## config.mk

```make
export PLATFORM = ihp-sg13g2
export DESIGN_NAME = pc_fetch_unit
export DESIGN_NICKNAME = d
export VERILOG_FILES = /design/src/rtl/riscv_pkg.sv /design/src/rtl/next_pc_calc.sv /design/src/rtl/pc_fetch_unit.sv
export SDC_FILE = /design/constraint.sdc
export NUM_CORES = 1
export LEC_CHECK = 0
export BUFFER_PORTS_ARGS = -buffer_cell sg13g2_buf_2
export CORE_MARGIN = 22
export CORE_UTILIZATION = 46
export DETAILED_ROUTE_END_ITERATION = 16
export GPL_ROUTABILITY_DRIVEN = 0
export MAX_ROUTING_LAYER = Metal4
export PLACE_DENSITY = 0.71
export REMOVE_ABC_BUFFERS = 1
export SLEW_MARGIN = 5
export SYNTH_ARGS = -nofsm -noshare
export SYNTH_HDL_FRONTEND = slang
export SYNTH_SLANG_ARGS = --single-unit
```

## constraint.sdc

```tcl
create_clock -name clk -period 2.35 [get_ports clk]
set_clock_uncertainty 0.2 [all_clocks]
set_input_delay 0.47 -clock clk [delete_from_list [all_inputs] [get_ports clk]]
set_output_delay 0.47 -clock clk [all_outputs]
set_load 0.02 [all_outputs]
```

## src/rtl/riscv_pkg.sv

```systemverilog
// Shared definitions for the RISC-V core front end: next-PC source encoding,
// fetch state encoding, instruction width and sequential PC step.
package riscv_pkg;

  localparam int          INSTR_W = 32;
  localparam logic [31:0] PC_STEP = 32'd4;

  // Next-PC selection driven by decode/execute on the accept cycle.
  typedef enum logic [1:0] {
    PC_SEQ    = 2'b00,
    PC_BRANCH = 2'b01,
    PC_JAL    = 2'b10,
    PC_JALR   = 2'b11
  } pc_src_t;

  // Fetch sequencer states.
  typedef enum logic [1:0] {
    ST_RESET = 2'b00,
    ST_REQ   = 2'b01,
    ST_WAIT  = 2'b10,
    ST_HOLD  = 2'b11
  } fetch_state_t;

  // A fetch target is legal only when it is word aligned.
  function automatic logic is_misaligned(input logic [31:0] addr);
    return (addr[1:0] != 2'b00);
  endfunction

endpackage

```

## src/rtl/next_pc_calc.sv

```systemverilog
// Combinational next-PC target computation and alignment handling.
// Build option PC_MISALIGN_TRAP_EN: when defined, a misaligned target is
// replaced by TRAP_VEC and flagged; otherwise the low two bits are cleared
// and the flag stays low.
module next_pc_calc
  import riscv_pkg::*;
#(
  parameter logic [31:0] TRAP_VEC = 32'h0000_0100
) (
  input  pc_src_t     pc_src,
  input  logic [31:0] instr_pc,
  input  logic [31:0] imm,
  input  logic [31:0] rs1,
  output logic [31:0] next_pc,
  output logic        misaligned
);

  logic [31:0] raw_target_s;
  logic [31:0] jalr_sum_s;

  // JALR base + offset; carry out of bit 31 is intentionally dropped.
  assign jalr_sum_s = rs1 + imm;

  // Raw target selection before any alignment treatment.
  always_comb begin
    raw_target_s = instr_pc + PC_STEP;
    case (pc_src)
      PC_SEQ:    raw_target_s = instr_pc + PC_STEP;
      PC_BRANCH: raw_target_s = instr_pc + imm;
      PC_JAL:    raw_target_s = instr_pc + imm;
      PC_JALR:   raw_target_s = jalr_sum_s & 32'hFFFF_FFFE;
      default:   raw_target_s = instr_pc + PC_STEP;
    endcase
  end

`ifdef PC_MISALIGN_TRAP_EN
  // Misaligned targets are redirected to the trap vector.
  always_comb begin
    misaligned = is_misaligned(raw_target_s);
    if (misaligned) begin
      next_pc = TRAP_VEC;
    end else begin
      next_pc = raw_target_s;
    end
  end
`else
  logic unused_trap_vec_s;

  // The trap vector only matters in the trapping build.
  assign unused_trap_vec_s = ^TRAP_VEC;

  // Without trapping, the target is forced onto a word boundary.
  always_comb begin
    misaligned = 1'b0;
    next_pc    = raw_target_s & 32'hFFFF_FFFC;
  end
`endif

endmodule

```

## src/rtl/pc_fetch_unit.sv

```systemverilog
// Program counter and instruction fetch stage. Issues one word fetch at a
// time over a req/gnt/rvalid handshake, holds the instruction for decode and
// advances the PC when decode accepts it.
// Build option PC_MISALIGN_TRAP_EN selects trap-on-misaligned-target
// behaviour (misalign pulse, redirect to TRAP_VEC); default build aligns.
module pc_fetch_unit
  import riscv_pkg::*;
#(
  parameter logic [31:0] RESET_PC = 32'h0000_0000,
  parameter logic [31:0] TRAP_VEC = 32'h0000_0100
) (
  input  logic               clk,
  input  logic               rst_n,
  output logic               imem_req,
  output logic [31:0]        imem_addr,
  input  logic               imem_gnt,
  input  logic               imem_rvalid,
  input  logic [INSTR_W-1:0] imem_rdata,
  output logic               instr_valid,
  output logic [INSTR_W-1:0] instr,
  output logic [31:0]        instr_pc,
  input  logic               instr_ready,
  input  logic [1:0]         pc_src,
  input  logic [31:0]        imm,
  input  logic [31:0]        rs1,
  output logic               misalign
);

  fetch_state_t       state_r;
  fetch_state_t       state_nxt_s;
  logic               capture_s;
  logic               accept_s;
  logic [31:0]        pc_r;
  logic [31:0]        target_s;
  logic               target_mis_s;
  pc_src_t            pc_src_s;
  logic               imem_req_r;
  logic [31:0]        imem_addr_r;
  logic               instr_valid_r;
  logic [INSTR_W-1:0] instr_r;
  logic [31:0]        instr_pc_r;

  assign pc_src_s = pc_src_t'(pc_src);

  next_pc_calc #(
    .TRAP_VEC(TRAP_VEC)
  ) u_next_pc_calc (
    .pc_src    (pc_src_s),
    .instr_pc  (instr_pc_r),
    .imm       (imm),
    .rs1       (rs1),
    .next_pc   (target_s),
    .misaligned(target_mis_s)
  );

  // Fetch sequencer state register.
  always_ff @(posedge clk or negedge rst_n) begin
    if (!rst_n) begin
      state_r <= ST_RESET;
    end else begin
      state_r <= state_nxt_s;
    end
  end

  // Next-state logic plus capture/accept strobes for the datapath.
  always_comb begin
    state_nxt_s = state_r;
    capture_s   = 1'b0;
    accept_s    = 1'b0;
    case (state_r)
      ST_RESET: begin
        state_nxt_s = ST_REQ;
      end
      ST_REQ: begin
        if (imem_gnt) begin
          if (imem_rvalid) begin
            capture_s   = 1'b1;
            state_nxt_s = ST_HOLD;
          end else begin
            state_nxt_s = ST_WAIT;
          end
        end else begin
          state_nxt_s = ST_REQ;
        end
      end
      ST_WAIT: begin
        if (imem_rvalid) begin
          capture_s   = 1'b1;
          state_nxt_s = ST_HOLD;
        end else begin
          state_nxt_s = ST_WAIT;
        end
      end
      ST_HOLD: begin
        if (instr_ready) begin
          accept_s    = 1'b1;
          state_nxt_s = ST_REQ;
        end else begin
          state_nxt_s = ST_HOLD;
        end
      end
      default: begin
        state_nxt_s = ST_RESET;
      end
    endcase
  end

  // PC and fetch request registers; the address is loaded once per fetch so
  // it cannot move while the memory has not yet granted.
  always_ff @(posedge clk or negedge rst_n) begin
    if (!rst_n) begin
      pc_r        <= RESET_PC;
      imem_req_r  <= 1'b0;
      imem_addr_r <= 32'h0000_0000;
    end else begin
      imem_req_r <= (state_nxt_s == ST_REQ);
      if (accept_s) begin
        pc_r        <= target_s;
        imem_addr_r <= target_s;
      end else if (state_r == ST_RESET) begin
        imem_addr_r <= pc_r;
      end
    end
  end

  // Instruction holding registers presented to decode.
  always_ff @(posedge clk or negedge rst_n) begin
    if (!rst_n) begin
      instr_valid_r <= 1'b0;
      instr_r       <= {INSTR_W{1'b0}};
      instr_pc_r    <= 32'h0000_0000;
    end else begin
      if (capture_s) begin
        instr_valid_r <= 1'b1;
        instr_r       <= imem_rdata;
        instr_pc_r    <= pc_r;
      end else if (accept_s) begin
        instr_valid_r <= 1'b0;
      end
    end
  end

`ifdef PC_MISALIGN_TRAP_EN
  logic misalign_r;

  // One-cycle pulse following the accept that produced a misaligned target.
  always_ff @(posedge clk or negedge rst_n) begin
    if (!rst_n) begin
      misalign_r <= 1'b0;
    end else begin
      misalign_r <= accept_s & target_mis_s;
    end
  end

  assign misalign = misalign_r;
`else
  logic unused_target_mis_s;

  // The aligning build never reports a misaligned target.
  assign unused_target_mis_s = target_mis_s;
  assign misalign            = 1'b0;
`endif

  assign imem_req    = imem_req_r;
  assign imem_addr   = imem_addr_r;
  assign instr_valid = instr_valid_r;
  assign instr       = instr_r;
  assign instr_pc    = instr_pc_r;

endmodule

```

## ihp-sg13g2_excerpts/config.mk

```make
# Some lines of ihp-sg13g2/config.mk
# A value set with ?= is a default, which the design's own settings replace.
export DONT_USE_CELLS += \
sg13g2_lgcp_1 \
sg13g2_sighold \
sg13g2_slgcp_1 \
sg13g2_dfrbp_2
export IO_PLACER_V ?= Metal2
export IO_PLACER_H ?= Metal3
export MIN_ROUTING_LAYER    ?= Metal2
export MAX_ROUTING_LAYER    ?= Metal5
```

## ihp-sg13g2_excerpts/tech.lef

```lef
# Some lines of ihp-sg13g2/lef/sg13g2_tech.lef
LAYER Metal2
  TYPE ROUTING ;
  DIRECTION VERTICAL ;
  PITCH 0.48 ;
  WIDTH 0.20 ;
END Metal2
LAYER Metal3
  TYPE ROUTING ;
  DIRECTION HORIZONTAL ;
  PITCH 0.42 ;
  WIDTH 0.20 ;
END Metal3
LAYER Metal4
  TYPE ROUTING ;
  DIRECTION VERTICAL ;
  PITCH 0.48 ;
  WIDTH 0.20 ;
END Metal4
LAYER Metal5
  TYPE ROUTING ;
  DIRECTION HORIZONTAL ;
  PITCH 0.42 ;
  WIDTH 0.20 ;
END Metal5
# Some lines of ihp-sg13g2/lef/sg13g2_stdcell.lef
SITE CoreSite
  CLASS CORE ;
  SIZE 0.48 BY 3.78 ;
END CoreSite
```

## ihp-sg13g2_excerpts/setRC.tcl

```tcl
# Some lines of ihp-sg13g2/setRC.tcl
# kohm/um and pF/um, for estimates until the routed wires are extracted.
set_layer_rc -layer Metal2 -resistance 2.53519E-03 -capacitance 1.69121E-04
set_layer_rc -layer Metal3 -resistance 1.54329E-03 -capacitance 1.82832E-04
set_layer_rc -layer Metal4 -resistance 6.31424E-04 -capacitance 1.66454E-04
set_layer_rc -layer Metal5 -resistance 6.84051E-04 -capacitance 8.57431E-05
set_wire_rc -signal -resistance 2.07259E-03 -capacitance 1.73072E-04
set_wire_rc -clock -resistance 2.48603E-03 -capacitance 1.44812E-04
```

## ihp-sg13g2_excerpts/cells.lib

```liberty
/* An excerpt, not the whole library; the values are those that the flow read. Cells: for some kinds
   of gate, the type with the most total area after synthesis of run 1. It also covers part of the
   worst setup path after layout of run 1. Delay tables are given for some arcs of that path. Of an
   arc's conditions, only those that set its delay on the path are kept. Further tables are
   examples, with their first few index points only. Everything else is left out. */
/* ihp-sg13g2/lib/sg13g2_stdcell_typ_1p20V_25C.lib */
library (sg13g2_stdcell_typ_1p20V_25C) {
  delay_model : table_lookup;
  capacitive_load_unit (1,pf);
  leakage_power_unit : "1pW";
  time_unit : "1ns";
  voltage_unit : "1V";
  nom_temperature : 25;
  nom_voltage : 1.2;
  operating_conditions (sg13g2_stdcell_typ_1p20V_25C) {
    process : 1;
    temperature : 25;
    voltage : 1.2;
  }
  lu_table_template (TIMING_DELAY_7x7ds1) {
    variable_1 : input_net_transition;
    variable_2 : total_output_net_capacitance;
  }
  power_lut_template (passive_POWER_7x1ds1) {
    variable_1 : input_transition_time;
  }
  cell (sg13g2_a221oi_1) {
    area : 14.5152;
    pin (Y) {
      direction : "output";
      function : "!((A1*A2)+(B1*B2)+C1)";
      timing () {
        related_pin : "B2";
        timing_sense : negative_unate;
        timing_type : combinational;
        when : "(A1 * !A2 * B1 * !C1)";
        cell_rise (TIMING_DELAY_7x7ds1) {
          index_1 ("0.0186, 0.0966, 0.174, 0.3294, 0.6408, 1.263, 2.5074");
          index_2 ("0.001, 0.0234, 0.039, 0.0648, 0.108, 0.18, 0.3");
          values ( \
            "0.107336, 0.3069, 0.444153, 0.670791, 1.05023, 1.68157, 2.73412", \
            "0.136267, 0.33759, 0.475176, 0.70241, 1.08132, 1.71433, 2.76564", \
            "0.157489, 0.364341, 0.502094, 0.729024, 1.10886, 1.74051, 2.79396", \
            "0.190059, 0.415989, 0.55627, 0.784059, 1.16386, 1.79589, 2.8489", \
            "0.23475, 0.5061, 0.657984, 0.894278, 1.27707, 1.90975, 2.9628", \
            "0.292029, 0.639331, 0.81966, 1.08393, 1.48967, 2.13348, 3.18669", \
            "0.375875, 0.83052, 1.06028, 1.38107, 1.84952, 2.54799, 3.6347" \
          );
        }
      }
    }
    pin (A1) {
      direction : "input";
      capacitance : 0.00296655;
      rise_capacitance : 0.00294125;
      fall_capacitance : 0.00299185;
    }
    pin (A2) {
      direction : "input";
      capacitance : 0.00300247;
      rise_capacitance : 0.00305076;
      fall_capacitance : 0.00295419;
    }
    pin (B1) {
      direction : "input";
      capacitance : 0.00292453;
      rise_capacitance : 0.00291621;
      fall_capacitance : 0.00293285;
    }
    pin (B2) {
      direction : "input";
      capacitance : 0.00302059;
      rise_capacitance : 0.00308525;
      fall_capacitance : 0.00295594;
    }
    pin (C1) {
      direction : "input";
      capacitance : 0.0028559;
      rise_capacitance : 0.00293337;
      fall_capacitance : 0.00277843;
    }
  }
  cell (sg13g2_dfrbpq_1) {
    area : 48.9888;
    cell_leakage_power : 510.516;
    pin (Q) {
      direction : "output";
      function : "IQ";
    }
    pin (CLK) {
      direction : "input";
      capacitance : 0.00276968;
      rise_capacitance : 0.00296935;
      fall_capacitance : 0.00253673;
      internal_power () {
        rise_power (passive_POWER_7x1ds1) {
          index_1 ("0.0186, 0.0966");
          values ( \
            "0.0110468, 0.0106605" \
          );
        }
      }
    }
    pin (D) {
      direction : "input";
      capacitance : 0.00141962;
      rise_capacitance : 0.00140953;
      fall_capacitance : 0.00142972;
    }
    pin (RESET_B) {
      direction : "input";
      capacitance : 0.00508666;
      rise_capacitance : 0.00509659;
      fall_capacitance : 0.00507838;
    }
    ff (IQ,IQN) {
      clear : "RESET_B'";
      clocked_on : "CLK";
      next_state : "D";
    }
  }
  cell (sg13g2_mux2_1) {
    area : 18.144;
    cell_leakage_power : 246.339;
    pin (X) {
      direction : "output";
      function : "(!S*A0)+(S*A1)";
    }
    pin (A0) {
      direction : "input";
      capacitance : 0.00278055;
      rise_capacitance : 0.00282301;
      fall_capacitance : 0.00273808;
    }
    pin (A1) {
      direction : "input";
      capacitance : 0.00288461;
      rise_capacitance : 0.0029269;
      fall_capacitance : 0.00284232;
    }
    pin (S) {
      direction : "input";
      capacitance : 0.00505031;
      rise_capacitance : 0.00509659;
      fall_capacitance : 0.00500403;
    }
  }
  cell (sg13g2_nand3_1) {
    area : 9.072;
    pin (Y) {
      direction : "output";
      function : "!(A*B*C)";
      timing () {
        related_pin : "C";
        timing_sense : negative_unate;
        timing_type : combinational;
        cell_fall (TIMING_DELAY_7x7ds1) {
          index_1 ("0.0186, 0.0966, 0.174, 0.3294, 0.6408, 1.263, 2.5074");
          index_2 ("0.001, 0.0234, 0.039, 0.0648, 0.108, 0.18, 0.3");
          values ( \
            "0.0571511, 0.192513, 0.285443, 0.439264, 0.696317, 1.12471, 1.839", \
            "0.0828929, 0.223763, 0.317191, 0.471129, 0.728545, 1.15743, 1.87152", \
            "0.099889, 0.250183, 0.344842, 0.499122, 0.756678, 1.18554, 1.8998", \
            "0.123249, 0.295429, 0.395541, 0.55316, 0.811579, 1.24064, 1.95658", \
            "0.153729, 0.37037, 0.482429, 0.65214, 0.919915, 1.35218, 2.06685", \
            "0.191117, 0.4857, 0.621321, 0.817591, 1.11162, 1.56554, 2.29138", \
            "0.248953, 0.650458, 0.832689, 1.07665, 1.42319, 1.93123, 2.70611" \
          );
        }
      }
    }
    pin (A) {
      direction : "input";
      capacitance : 0.00287977;
      rise_capacitance : 0.00291574;
      fall_capacitance : 0.0028438;
    }
    pin (B) {
      direction : "input";
      capacitance : 0.00300949;
      rise_capacitance : 0.00311491;
      fall_capacitance : 0.00290407;
    }
    pin (C) {
      direction : "input";
      capacitance : 0.00297917;
      rise_capacitance : 0.00310025;
      fall_capacitance : 0.00285809;
    }
  }
  cell (sg13g2_o21ai_1) {
    area : 9.072;
    cell_leakage_power : 126.64;
    pin (Y) {
      direction : "output";
      function : "!((A1+A2)*B1)";
    }
    pin (A1) {
      direction : "input";
      capacitance : 0.00337155;
      rise_capacitance : 0.00346418;
      fall_capacitance : 0.00327892;
    }
    pin (A2) {
      direction : "input";
      capacitance : 0.0033406;
      rise_capacitance : 0.00352754;
      fall_capacitance : 0.00315366;
    }
    pin (B1) {
      direction : "input";
      capacitance : 0.00320963;
      rise_capacitance : 0.00329962;
      fall_capacitance : 0.00311964;
    }
  }
  cell (sg13g2_xnor2_1) {
    area : 14.5152;
    cell_leakage_power : 194.767;
    pin (Y) {
      direction : "output";
      function : "!(A^B)";
    }
    pin (A) {
      direction : "input";
      capacitance : 0.00562179;
      rise_capacitance : 0.00565498;
      fall_capacitance : 0.0055886;
    }
    pin (B) {
      direction : "input";
      capacitance : 0.00508831;
      rise_capacitance : 0.00510961;
      fall_capacitance : 0.00506701;
    }
  }
}
```

# Yosys cells after proc, flatten, opt, wreduce, memory -nomap -nowiden
# Index checks and enable logic that the tools add are counted.
dict set report word_totals {
  ff_bits 128
  input_bits 103
  output_inout_bits 99
  elab_cells 36
}
dict set report op_classes {
  n_addsub 3
  n_eq_ne 7
  mux 14
  n_reduce_logical 5
}
# op count
set ops {}
lappend ops {{$pmux 32 s3} 1}
lappend ops {{$add 32x32->32} 2}
lappend ops {{$mux 32} 2}
lappend ops {{$add 32x3->32 const B} 1}
lappend ops {{$eq 2x2->1 const B} 4}
lappend ops {{$pmux 2 s4} 1}
lappend ops {{$mux 1} 7}
lappend ops {{$eq 2x1->1 const B} 3}
lappend ops {{$logic_not 2->1} 2}
lappend ops {{$mux 2} 2}
lappend ops {{$reduce_bool 2->1} 2}
lappend ops {{$pmux 1 s2} 1}
lappend ops {{$reduce_or 2->1} 1}

# Depth between registers and ports, before layout
# Gate-level depths: netlist of run 1.
dict set report logic_depth {
  depth_word 4
  mapped_depth 17
  mapped_depth_nobuf 12
}

# Hierarchy
# Synthesis of run 1 repeated with hierarchy kept, for this count alone.
dict set report hier_totals {
  cells_unflattened 1528
  area_unflattened_um2 22623.1
}
# module instances cells_per_inst area_each_um2 seq_area_each_um2
set by_module_without_submodules {}
lappend by_module_without_submodules {pc_fetch_unit 1 777 14858.1 6466.5}
lappend by_module_without_submodules {next_pc_calc 1 751 7765.0 0.0}

# Worst setup path after synthesis of run 1
# OpenSTA, ideal clock, no wires.
dict set report synth_path {
  path_kind {input to register}
  start {input port pc_src[0]}
  end {register pc_r[30]}
  setup_time_ns 0.120
  arrival_ns 2.147
  required_ns 2.030
  path_slack_ns -0.116
  path_stages 17
  path_buffers 5
  cell_sequence {buf_8 > or2_2 > buf_8 > nand3_1 > a221oi_1 > o21ai_1 > buf_4 > a221oi_1 > buf_4 > o21ai_1 > nand3_1 > buf_2 > a221oi_1 > or2_1 > nand4_1 > o21ai_1 > nor2b_1}
}
dict set report synth_via {
  elab_chain_len 3
  word_cells_on_any_way 6
  classes_between {eq/ne (3); mux (1); reduce/logical (2)}
}
# item line
set synth_lines {}
lappend synth_lines {{from (decl)} pc_fetch_unit.sv:23} ;# input logic [1:0] pc_src,
lappend synth_lines {{$eq 2x1->1 / $eq 2x2->1 (equally long branches)} next_pc_calc.sv:27} ;# case (pc_src)
lappend synth_lines {{$reduce_or 2->1 (no line)} --}
lappend synth_lines {{$pmux 32 s3 (*)} next_pc_calc.sv:27}
lappend synth_lines {{to (signal assigned)} pc_fetch_unit.sv:118} ;# pc_r <= target_s;
lappend synth_lines {{to (decl)} pc_fetch_unit.sv:33} ;# logic [31:0] pc_r;
# Every way passes the cells marked *; elsewhere a longest branch is shown, timed or not.
# A chain may end at the register's enable or synchronous reset.

# Final worst setup path of run 1
dict set report layout_path {
  start {input port pc_src[0]}
  end {register imem_addr_r[31], in the netlist imem_addr[31]}
}
dict set report layout_via {
  elab_chain_len 4
  word_cells_on_any_way 7
  classes_between {eq/ne (3); mux (2); reduce/logical (2)}
}
# item line
set layout_lines {}
lappend layout_lines {{$eq 2x1->1 / $eq 2x2->1 (equally long branches)} next_pc_calc.sv:27}
lappend layout_lines {{$reduce_or 2->1 (no line)} --}
lappend layout_lines {{$pmux 32 s3 (*)} next_pc_calc.sv:27}
lappend layout_lines {{$mux 32 (*)} pc_fetch_unit.sv:117} ;# if (accept_s) begin
lappend layout_lines {{to (signal assigned)} pc_fetch_unit.sv:119} ;# imem_addr_r <= target_s;
lappend layout_lines {{to (signal assigned)} pc_fetch_unit.sv:121} ;# imem_addr_r <= pc_r;
lappend layout_lines {{to (decl)} pc_fetch_unit.sv:38} ;# logic [31:0] imem_addr_r;
# Marked as above.

# Cells and area after synthesis of run 1, for the excerpt's cell types
# cell count total_area_um2
set synth_cell_usage {}
lappend synth_cell_usage {dfrbpq_1 126 6172.6}
lappend synth_cell_usage {mux2_1 84 1524.1}
lappend synth_cell_usage {o21ai_1 143 1297.3}
lappend synth_cell_usage {xnor2_1 68 987.0}
lappend synth_cell_usage {nand3_1 40 362.9}
lappend synth_cell_usage {a221oi_1 23 333.8}
lappend synth_cell_usage {{other types (28)} 721 6476.1}
lappend synth_cell_usage {{all cells} 1205 17153.9}

# Worst setup path after layout of run 1, arc by arc
# Extracted parasitics: loads include the wires, and delays are computed at the effective capacitance, not at the whole load.
dict set report layout_path_start {
  path_kind {input to register}
  input_arrival_ns 0.4700
}
# cell arc edge_in_out input_wire_delay_ns input_slew_ns load_pF cell_delay_ns
set layout_arcs {}
lappend layout_arcs {buf_8 {A to X} {rise to rise} 0.0001 0.0003 0.0173 0.0533}
lappend layout_arcs {or2_2 {B to X} {rise to rise} 0.0004 0.0210 0.0298 0.1085}
lappend layout_arcs {buf_1 {A to X} {rise to rise} 0.0004 0.0712 0.0080 0.0928}
lappend layout_arcs {nand3_1 {C to Y} {rise to fall} 0.0001 0.0428 0.0093 0.1159}
lappend layout_arcs {a221oi_1 {A1 to Y} {fall to rise} 0.0002 0.1064 0.0066 0.1887}
lappend layout_arcs {o21ai_1 {A1 to Y} {rise to fall} 0.0001 0.1485 0.0076 0.1173}
lappend layout_arcs {a221oi_1 {B2 to Y} {fall to rise} 0.0001 0.0741 0.0066 0.1777}
lappend layout_arcs {buf_2 {A to X} {rise to rise} 0.0001 0.1487 0.0188 0.1378}
lappend layout_arcs {buf_2 {A to X} {rise to rise} 0.0003 0.0522 0.0089 0.0843}
lappend layout_arcs {a21oi_2 {A2 to Y} {rise to fall} 0.0001 0.0306 0.0208 0.0875}
lappend layout_arcs {o21ai_1 {A2 to Y} {fall to rise} 0.0004 0.0839 0.0159 0.1917}
lappend layout_arcs {a22oi_1 {B2 to Y} {rise to fall} 0.0002 0.1888 0.0163 0.1686}
lappend layout_arcs {o21ai_1 {A2 to Y} {fall to rise} 0.0003 0.1425 0.0072 0.1478}
lappend layout_arcs {xnor2_1 {A to Y} {rise to rise} 0.0000 0.1186 0.0078 0.1310}
lappend layout_arcs {nor2_2 {B to Y} {rise to fall} 0.0001 0.0982 0.0083 0.0548}
lappend layout_arcs {o21ai_1 {A2 to Y} {fall to rise} 0.0001 0.0569 0.0041 0.0949}
dict set report layout_capture {
  arrival_ns 2.4256
  required_ns 2.3894
  path_slack_ns -0.0363
}

==> run metrics, run 1 <==
max_cap viols=0; global-route wire length before repair=66,620 um; Die Y-Extent=237.1 um; post-DP HPWL=35,790 um; vias in the first global route=9,913; Yosys warnings=1; dpl ws=-0.3777 ns; top-count cell post-synth=o21ai_1; first-iteration detailed-routing DRC count=607; Fmax=419.1 MHz; post-synth top area share=35.98%; status=complete, but fails checks; Setup crit end kind=flop; multi-input logic area=9809 um^2; Root Driver=buf_8; global route overflow=0; Fin. Hold Viols=0; fill count=2,032; crit path max fanout=4; die footprint=56,220 um^2; HP Class=flop to flop; Syn Inst Count=1,205; area delta synth->final=29.53%; Rows=50; CP Launch Type=input port; max-fanout violation count=1; Cell Area, Synth=17,160 um^2; Tmin final=2.386 ns; Yosys reg bits=126; Finished Layout Cells=1,663; Reg clk slew, reported paths=0.02 ns; Pre-antenna DRT Iters=7; Tcrit/Tclk final=101.5%; Power Internal=8.436 mW; WHS=0.08199 ns; Reg area=6178 um^2; Synth Area per Inst=14.24 um^2; Slew Viols, Final=0; IO Pins=202; Synth top cells by count=o21ai_1, dfrbpq_1, nand2_1; final worst slack=-0.03626 ns; final core occ=60.93%; Starting Density=47.04%; switching power=3.810 mW; Synth area leader=dfrbpq_1; Sum Neg Setup Slack=-0.1474 ns; TritonCTS Buffers=49; Peak VDD IR=10,780 uV; DRC violations left=0; drt wl/cell=26.94 um; DP Area=20,230 um^2; total number of vias=10,050; clock sink total=126; vias per inst=6.043; largest net degree at the start of global routing=17; Port Buffer Count=196; Max-slew headroom=86.97%; CTS tree=built; switching share of power=31.11%; Arr. time, crit path=2.43 ns; Least-Margin Pin Slew=0.3268 ns; RSZ-0062 raised after global routing=true; failing checks=fanout limit, setup timing; Post-Route WL=44,800 um; ys flop type=dfrbpq_1; core area=36,470 um^2; Critical Path RT=2.39 ns; Tot Pwr=12.25 mW; Sequential Power Share=39.2%; die span in x=237.1 um; share of cells above drive strength 1=20.32%; CTS H-tree depth=5; Placed Cells=1,583; register area share after synthesis=35.98%; antenna-violating nets left=0; Comb power frac=37.5%; Synth area leaders=dfrbpq_1, mux2_1, o21ai_1; Setup-failing EPs final=8; Nets=1,766; antenna fix cells=0; P_leak=1024 nW; global-route usage over all layers=14.25%; initial antenna violation count=0; Setup CP Type=input port to flop; Power Density=551.1 nW/um^2; Clock Tree Buf Depth=3; post-synthesis cell type count=34; clock share of power=23.3%; later-pin clock latency in the skew report=0.37 ns; Design Area, Final=22,220 um^2; Tap Count=0
## cells by family (layout without fill, tap and decap cells)
family                    Yosys count  count (layout)  share of synthesized area, %
AOI/OAI and AO/OA                 319             319                         18.76
xor gates and xnor gates          100             100                         8.462
buffers and inverters             158             612                         7.362
DFF                               126             126                         35.98
muxes                              84              84                         8.885
other                               1               5                       0.04231
and+or+nand+nor                   417             417                         20.51
## layout make-up
| cell class | count | share of cell area [%] |
|---|---|---|
| Multi-Input combinational cell | 920 | 44.14 |
| Clock inverter | 2 | 0.04899 |
| Sequential cell | 126 | 27.80 |
| Inverter | 46 | 1.127 |
| Clock buffer | 49 | 6.769 |
| Timing Repair Buffer | 515 | 19.95 |
| Tie cell | 5 | 0.1633 |
## metal layers
layer   routed length (um)  global-route usage (%)  share of wire [%]  up-vias
Metal5                   0                       -                  0        -
Metal1                   -                       -                  -     5147
Metal4                1720                 0.09469                3.8        0
Metal2               22360                   24.57                 50     4592
Metal3               20720                   17.24                 46      310
## timing repair
| item | in CTS | in global routing |
|---|---|---|
| setup buffers | 3 | 34 |
| hold buffers | 0 | 0 |
| pin swaps | 7 | 72 |
| setup endpoints to repair | 5 | 31 |
| gates resized for setup | 2 | 39 |
## power by group through the flow
stage | clock, mW | sequential, mW | combinational [mW]
3_3_place_gp | 0 | 4.79 | 4.33
4_1_cts | 2.89 | 4.80 | 4.45
2_1_floorplan | 0 | 5.19 | 2.28
5_1_grt | 3.01 | 4.89 | 5.00
3_5_place_dp | 0 | 4.81 | 4.41
6_report | 2.86 | 4.80 | 4.59
## worst max-delay path: stages
cell and delay, ns:
buf_8 0.05, or2_2 0.11, buf_1 0.09, nand3_1 0.12, a221oi_1 0.19, o21ai_1 0.12
a221oi_1 0.18, buf_2 0.14, buf_2 0.08, a21oi_2 0.09, o21ai_1 0.19, a22oi_1 0.17
o21ai_1 0.15, xnor2_1 0.13, nor2_2 0.05, o21ai_1 0.09
## state kept, by name, summed over array words and instances (netlist names)
name and count:
instr_pc 30, instr 32, state_r 2, instr_valid 1, pc_r 30, imem_req 1
imem_addr 30
## path summary, 6_finish.rpt
check | to | from | slack [ns] | depth (start not counted)
setup / recovery | imem_addr[31] | pc_src[0] | -0.04 | 16
hold / removal | instr_pc[8] | pc_r[8] | 0.08 | 2
setup reg to reg | imem_addr[31] | instr_pc[2] | 0.01 | 14
hold reg to reg | instr_pc[8] | pc_r[8] | 0.08 | 2
max in group asynchronous | pc_r[25] | rst_n | 1.22 | 3
min in group asynchronous | imem_addr[4] | rst_n | 0.20 | 1
## cell usage in the layout (no fill, tap or decap), types with 9 or more instances in the layout
| master | instances |
|---|---|
| a22oi_1 | 34 |
| nand4_1 | 9 |
| a221oi_1 | 23 |
| nand2b_1 | 25 |
| nor3_1 | 23 |
| xor2_1 | 32 |
| nand3_1 | 40 |
| xnor2_1 | 68 |
| or2_1 | 27 |
| a21oi_1 | 73 |
| dfrbpq_1 | 123 |
| a21o_1 | 32 |
| a21oi_2 | 14 |
| buf_1 | 261 |
| buf_2 | 235 |
| buf_16 | 17 |
| nor2_1 | 90 |
| mux2_1 | 84 |
| buf_8 | 44 |
| nor2b_1 | 16 |
| nor4_1 | 13 |
| and2_1 | 31 |
| o21ai_1 | 143 |
| inv_1 | 48 |
| nand2_1 | 117 |
(Power assumes the default switching activity.)
==> run 2, diff against run 1 <==
PLACE_DENSITY = 0.82   (was 0.71)
==> run 2 against run 1 <==
The flow still finishes with violations (fanout limit, setup timing). Final area barely moved. Total power is 0.37% lower. Clock power is essentially flat. Count of clock-buffer cells in the layout did not move. Combinational power shrank 1%. Critical path type unchanged. Largest cell class unchanged.
==> run metrics, run 2 (synthesized netlist as in run 1, its figures left out) <==
Setup crit end kind=flop (unchanged); max-fanout violation count=1 (unchanged); reg2reg start=instr_pc[2] (unchanged); Max-slew headroom=87.65% (was 86.97%); Worst Path Buf+Inv=5 (was 4); P_leak=1058 nW (was 1024 nW); Critical path origin=pc_src[1] (was pc_src[0]); Power Density=549.6 nW/um^2 (was 551.1 nW/um^2); Rows=50 (unchanged); TritonCTS Buffers=49 (unchanged); CP Launch Type=input port (unchanged); failing checks=fanout limit, setup timing (unchanged); WHS=0.08280 ns (was 0.08199 ns); status=complete, but fails checks (unchanged); critical path's slowest cell=or2_2 (was a221oi_1); first-iteration detailed-routing DRC count=543 (was 607); Finished Layout Cells=1,666 (was 1,663); Pre-antenna DRT Iters=5 (was 7); Design Area, Final=22,200 um^2 (was 22,220 um^2); Fin. Hold Viols=0 (unchanged); die span in x=237.1 um (unchanged); antenna fix cells=0 (unchanged); crit-path cells=buf_16 -> or2_2 -> buf_1 -> nand2_2 -> a221oi_1 -> o21ai_1 -> a221oi_1 -> buf_2 -> o21ai_1 -> nand3_1 -> buf_1 -> o21ai_1 -> buf_1 -> nand3_1 -> xnor2_1 -> o21ai_1 -> a21oi_1 (was buf_8 -> or2_2 -> buf_1 -> nand3_1 -> a221oi_1 -> o21ai_1 -> a221oi_1 -> buf_2 -> buf_2 -> a21oi_2 -> o21ai_1 -> a22oi_1 -> o21ai_1 -> xnor2_1 -> nor2_2 -> o21ai_1); IO Pins=202 (unchanged); flop-to-flop setup slack=-0.01 ns (was 0.01 ns); CTS H-tree depth=5 (unchanged); Hold Path Origin=imem_rvalid (was pc_r[8]); vias per inst=6.148 (was 6.043); Tap Count=0 (unchanged); Fmax=412.8 MHz (was 419.1 MHz); DP Area=20,310 um^2 (was 20,230 um^2); Arr. time, crit path=2.47 ns (was 2.43 ns); Reg clk slew, reported paths=0.03 ns (was 0.02 ns); Slew Viols, Final=0 (unchanged); vias in the first global route=9,932 (was 9,913); Setup-failing EPs final=8 (unchanged); die footprint=56,220 um^2 (unchanged); Worst path max stage delay=0.20 ns (was 0.19 ns); Least-Margin Pin Slew=0.3097 ns (was 0.3268 ns); CP top delay family=compound AO/OA/AOI/OAI gates (unchanged); Starting Density=47.04% (unchanged); Metal2 Usage GRT=25.26% (was 24.57%); final worst slack=-0.07266 ns (was -0.03626 ns); Die Y-Extent=237.1 um (unchanged); clock sink total=126 (unchanged); switching power=3.805 mW (was 3.810 mW); Root Driver=buf_8 (unchanged); area delta synth->final=29.40% (was 29.53%); post-DP HPWL=36,290 um (was 35,790 um); Critical Path RT=2.40 ns (was 2.39 ns); initial antenna violation count=0 (unchanged); share of cells above drive strength 1=19.99% (was 20.32%); global-route wire length before repair=66,800 um (was 66,620 um); Setup CP Type=input port to flop (unchanged); Placed Cells=1,596 (was 1,583); core area=36,470 um^2 (unchanged); total number of vias=10,240 (was 10,050); drt wl/cell=27.19 um (was 26.94 um); Sum Neg Setup Slack=-0.2420 ns (was -0.1474 ns); Power Internal=8.396 mW (was 8.436 mW); DRC violations left=0 (unchanged); antenna-violating nets left=0 (unchanged); global-route usage over all layers=14.26% (was 14.25%); max_cap viols=0 (unchanged); commonest cells after routing, fill and taps aside=buf_1, buf_2, o21ai_1, dfrbpq_1, nand2_1 (unchanged); CTS tree=built (unchanged); commonest non-fill, non-tap cell in the layout=buf_1 (unchanged); RSZ-0062 raised after global routing=true (unchanged); Nets=1,769 (was 1,766); Metal3 Track Usage GR=16.13% (was 17.24%); clock share of power=23.3% (about the same); HP Class=input port to flop (was flop to flop); Comb power frac=37.2% (was 37.5%); Clock Tree Buf Depth=3 (unchanged); gr busiest metal=Metal2 (unchanged); GR Util Metal4=0.8601% (was 0.09469%); Post-Route WL=45,290 um (was 44,800 um); crit-path most repeated cell=o21ai_1 (unchanged); Tmin final=2.423 ns (was 2.386 ns); global route overflow=0 (unchanged); later-pin clock latency in the skew report=0.38 ns (was 0.37 ns); largest net degree at the start of global routing=17 (unchanged); Tcrit/Tclk final=103.1% (was 101.5%); Sequential Power Share=39.5% (was 39.2%); Port Buffer Count=196 (unchanged); Tot Pwr=12.20 mW (was 12.25 mW); crit path max fanout=7 (was 4); switching share of power=31.19% (was 31.11%); Peak VDD IR=11,200 uV (was 10,780 uV); max reg flops=32 (unchanged)
-- run 2: path summary, 6_finish.rpt --
| kind | endpoint | cells after the start |
|---|---|---|
| max reg2reg | imem_addr[31] | 15 |
| max | imem_addr[28] | 17 |
| min reg2reg | instr_pc[25] | 2 |
| min | state_r[0] | 2 |
| max in group asynchronous | imem_addr[15] | 4 |
| min in group asynchronous | pc_r[15] | 2 |
-- run 2: per-stage QoR --
stage	utilization (%)	worst slack [ns]
after floorplan	-	-1.017
after global placement	55.70	-0.2992
after detailed placement	55.70	-0.3900
after CTS	59.86	0.001047
after global routing	60.87	-0.1085
final	60.87	-0.07266
-- run 2: what timing repair did --
action | CTS | global route
resized for setup | 1 | 40
hold endpoints to repair | 0 | 0
pin swaps | 2 | 53
setup buffers | 0 | 19
endpoints found under the setup margin | 3 | 32
hold buffers | 0 | 0
-- run 2: metal layers --
metal / wire length [um] / vias up
Metal2: 22620 / 4619
Metal4: 3084 / 0
Metal3: 19590 / 466
Metal5: 0 / -
Metal1: - / 5157
-- run 2: cell type report --
type                            count  area (um^2)
Clock buffer                       49         1504
Tie cell                            5        36.29
Inverter                           46        250.4
Sequential cell                   126         6180
Fill cell                        1883        14270
Multi-Input combinational cell    920         9816
Timing Repair Buffer              518         4402
Clock inverter                      2        10.89
-- run 2: power groups by stage --
| stage | Sequential, mW | Combinational [mW] | Clock (mW) |
|---|---|---|---|
| final | 4.82 | 4.54 | 2.84 |
| after detailed placement | 4.82 | 4.41 | 0 |
| after global routing | 4.91 | 4.92 | 2.99 |
| after global placement | 4.79 | 4.28 | 0 |
| after floorplan | 5.19 | 2.28 | 0 |
| after CTS | 4.81 | 4.43 | 2.86 |
==> run 3, diff against run 2 <==
SKIP_LAST_GASP = 1   (was unset)
==> run 3 against run 2 <==
The flow still finishes with violations (fanout limit, setup timing). Combinational power hardly changed. Core utilization barely moved. Register-to-register slack hardly changed. Non-clock buffer count stayed put. Critical path depth stayed put. Clock power hardly changed. First-iteration DRC count rose by 6.6%. Sequential power barely moved. Hold slack hardly changed. Final cell count did not move. Final area about the same. Sequential share of layout area hardly changed.
==> run metrics, run 3 (synthesized netlist as in run 1, its figures left out) <==
Pre-antenna DRT Iters=5 (unchanged); Tcrit/Tclk final=101.7% (was 103.1%); Port Buffer Count=196 (unchanged); Clock Tree Buf Depth=3 (unchanged); Root Driver=buf_8 (unchanged); WL Metal3=19,570 um (was 19,590 um); Critical Path RT=2.40 ns (about the same); later-pin clock latency in the skew report=0.38 ns (about the same); failing checks=fanout limit, setup timing (unchanged); Reg area=6180 um^2 (unchanged); Die Y-Extent=237.1 um (unchanged); global-route wire length before repair=66,800 um (unchanged); Metal4 WL=3122 um (was 3084 um); P_leak=1059 nW (was 1058 nW); share of cells above drive strength 1=19.93% (was 19.99%); fill count=1,883 (unchanged); Nets=1,769 (unchanged); Fin. Hold Viols=0 (unchanged); first-iteration detailed-routing DRC count=579 (was 543); Starting Density=47.04% (unchanged); Max-slew headroom=87.63% (was 87.65%); Rows=50 (unchanged); final worst slack=-0.04018 ns (was -0.07266 ns); Power Density=549.8 nW/um^2 (was 549.6 nW/um^2); Post-Route WL=45,270 um (was 45,290 um); commonest cells after routing, fill and taps aside=buf_1, buf_2, o21ai_1, dfrbpq_1, nand2_1 (unchanged); multi-input logic area=9809 um^2 (was 9816 um^2); Peak VDD IR=11,190 uV (was 11,200 uV); area delta synth->final=29.36% (was 29.40%); commonest non-fill, non-tap cell in the layout=buf_1 (unchanged); critical path's slowest cell=or2_2 (unchanged); RSZ-0062 raised after global routing=true (unchanged); antenna-violating nets left=0 (unchanged); Setup CP Type=input port to flop (unchanged); global-route usage over all layers=14.26% (unchanged); Tmin final=2.390 ns (was 2.423 ns); Arr. time, crit path=2.44 ns (was 2.47 ns); Slew Viols, Final=0 (unchanged); vias in the first global route=9,932 (unchanged); Least-Margin Pin Slew=0.3101 ns (was 0.3097 ns); max reg flops=32 (unchanged); global route overflow=0 (unchanged); flop-to-flop setup slack=0 ns (was -0.01 ns); DRC violations left=0 (unchanged); Worst Path Buf+Inv=5 (unchanged); die span in x=237.1 um (unchanged); post-DP HPWL=36,290 um (unchanged); total number of vias=10,270 (was 10,240); status=complete, but fails checks (unchanged); max-fanout violation count=1 (unchanged); Tot Pwr=12.20 mW (about the same); core area=36,470 um^2 (unchanged); Setup-failing EPs final=4 (was 8); CP Launch Type=input port (unchanged); Worst path max stage delay=0.19 ns (was 0.20 ns); crit path max fanout=7 (unchanged); crit-path most repeated cell=o21ai_1 (unchanged); antenna fix cells=0 (unchanged); dpl ws=-0.3900 ns (unchanged); Tap Count=0 (unchanged); initial antenna violation count=0 (unchanged); largest net degree at the start of global routing=17 (unchanged); Setup crit end kind=flop (unchanged); Reg clk slew, reported paths=0.03 ns (about the same); TritonCTS Buffers=49 (unchanged); wl on Metal2=22,570 um (was 22,620 um); max_cap viols=0 (unchanged); IO Pins=202 (unchanged); CTS tree=built (unchanged); CP top delay family=compound AO/OA/AOI/OAI gates (unchanged); drt wl/cell=27.17 um (was 27.19 um); die footprint=56,220 um^2 (unchanged); clock sink total=126 (unchanged); HP Class=input port to flop (unchanged); crit-path cells=buf_16 -> or2_2 -> buf_1 -> nand2_2 -> a221oi_1 -> o21ai_1 -> a221oi_1 -> buf_2 -> o21ai_1 -> nand3_1 -> buf_1 -> o21ai_1 -> buf_1 -> nand3_1 -> xnor2_1 -> o21ai_1 -> a21oi_1 (unchanged); CTS H-tree depth=5 (unchanged); Fmax=418.4 MHz (was 412.8 MHz); vias per inst=6.161 (was 6.148)
==> run 3: worst paths after layout <==
path,endpoint,depth (start not counted),start
worst min-delay path,state_r[0],2,imem_rvalid
worst max-delay path,imem_addr[28],17,pc_src[1]
max in group asynchronous,imem_addr[15],4,rst_n
worst max register to register,imem_addr[27],16,instr_pc[2]
min in group asynchronous,pc_r[15],2,rst_n
worst min register to register,instr_pc[25],2,pc_r[25]
==> run 3: what timing repair did <==
| action | 4_1_cts | 5_1_grt |
|---|---|---|
| pin swaps | 2 | 52 |
| setup buffers | 0 | 19 |
| endpoints found under the setup margin | 3 | 32 |
| gates cloned | 0 | 0 |
| hold buffers | 0 | 0 |
| gates resized for setup | 1 | 39 |
==> run 3: routing by layer <==
| layer | up-vias | global-route usage (%) | part of all wire [%] |
|---|---|---|---|
| Metal5 | - | - | 0 |
| Metal4 | 0 | 0.8601 | 6.9 |
| Metal3 | 472 | 16.13 | 43 |
| Metal2 | 4640 | 25.26 | 50 |
| Metal1 | 5153 | - | - |
==> run 3: final cells by class <==
class / instances / area share, %
tie cells: 5 / 0.1635
flip-flops and latches: 126 / 27.85
multi-input cells: 920 / 44.20
clock buffers: 49 / 6.778
repair buffers: 518 / 19.83
clock inverters: 2 / 0.04906
inverters: 46 / 1.128
==> run 3: worst reg2reg max path, delay by kind of cell, from the launching register on <==
kind / cells / stage delay (ns)
AO/OA/AOI/OAI: 9 / 1.07
buffers and inverters: 4 / 0.43
flip-flops: 1 / 0.20
multiplexers: 1 / 0.18
AND/OR/NAND/NOR: 2 / 0.16
==> run 3: stage by stage <==
step           cells  TNS (ns)  hold WS, ns  utilization (%)  area [um^2]
2_1_floorplan   1097    -82.55      0.06225                -        16170
3_3_place_gp    1596    -8.809      0.06669            55.70        20310
3_5_place_dp    1596    -11.68      0.08045            55.70        20310
4_1_cts         1647         0      0.06114            59.86        21830
5_1_grt         1666    -1.414      0.04329            60.85        22190
6_report        1666  -0.09091      0.08259            60.85        22190
==> run 3: report_power, final <==
group | internal, mW | switching (mW)
Combinational | 2.06 | 2.48
Clock | 2.02 | 0.824
Sequential | 4.32 | 0.503
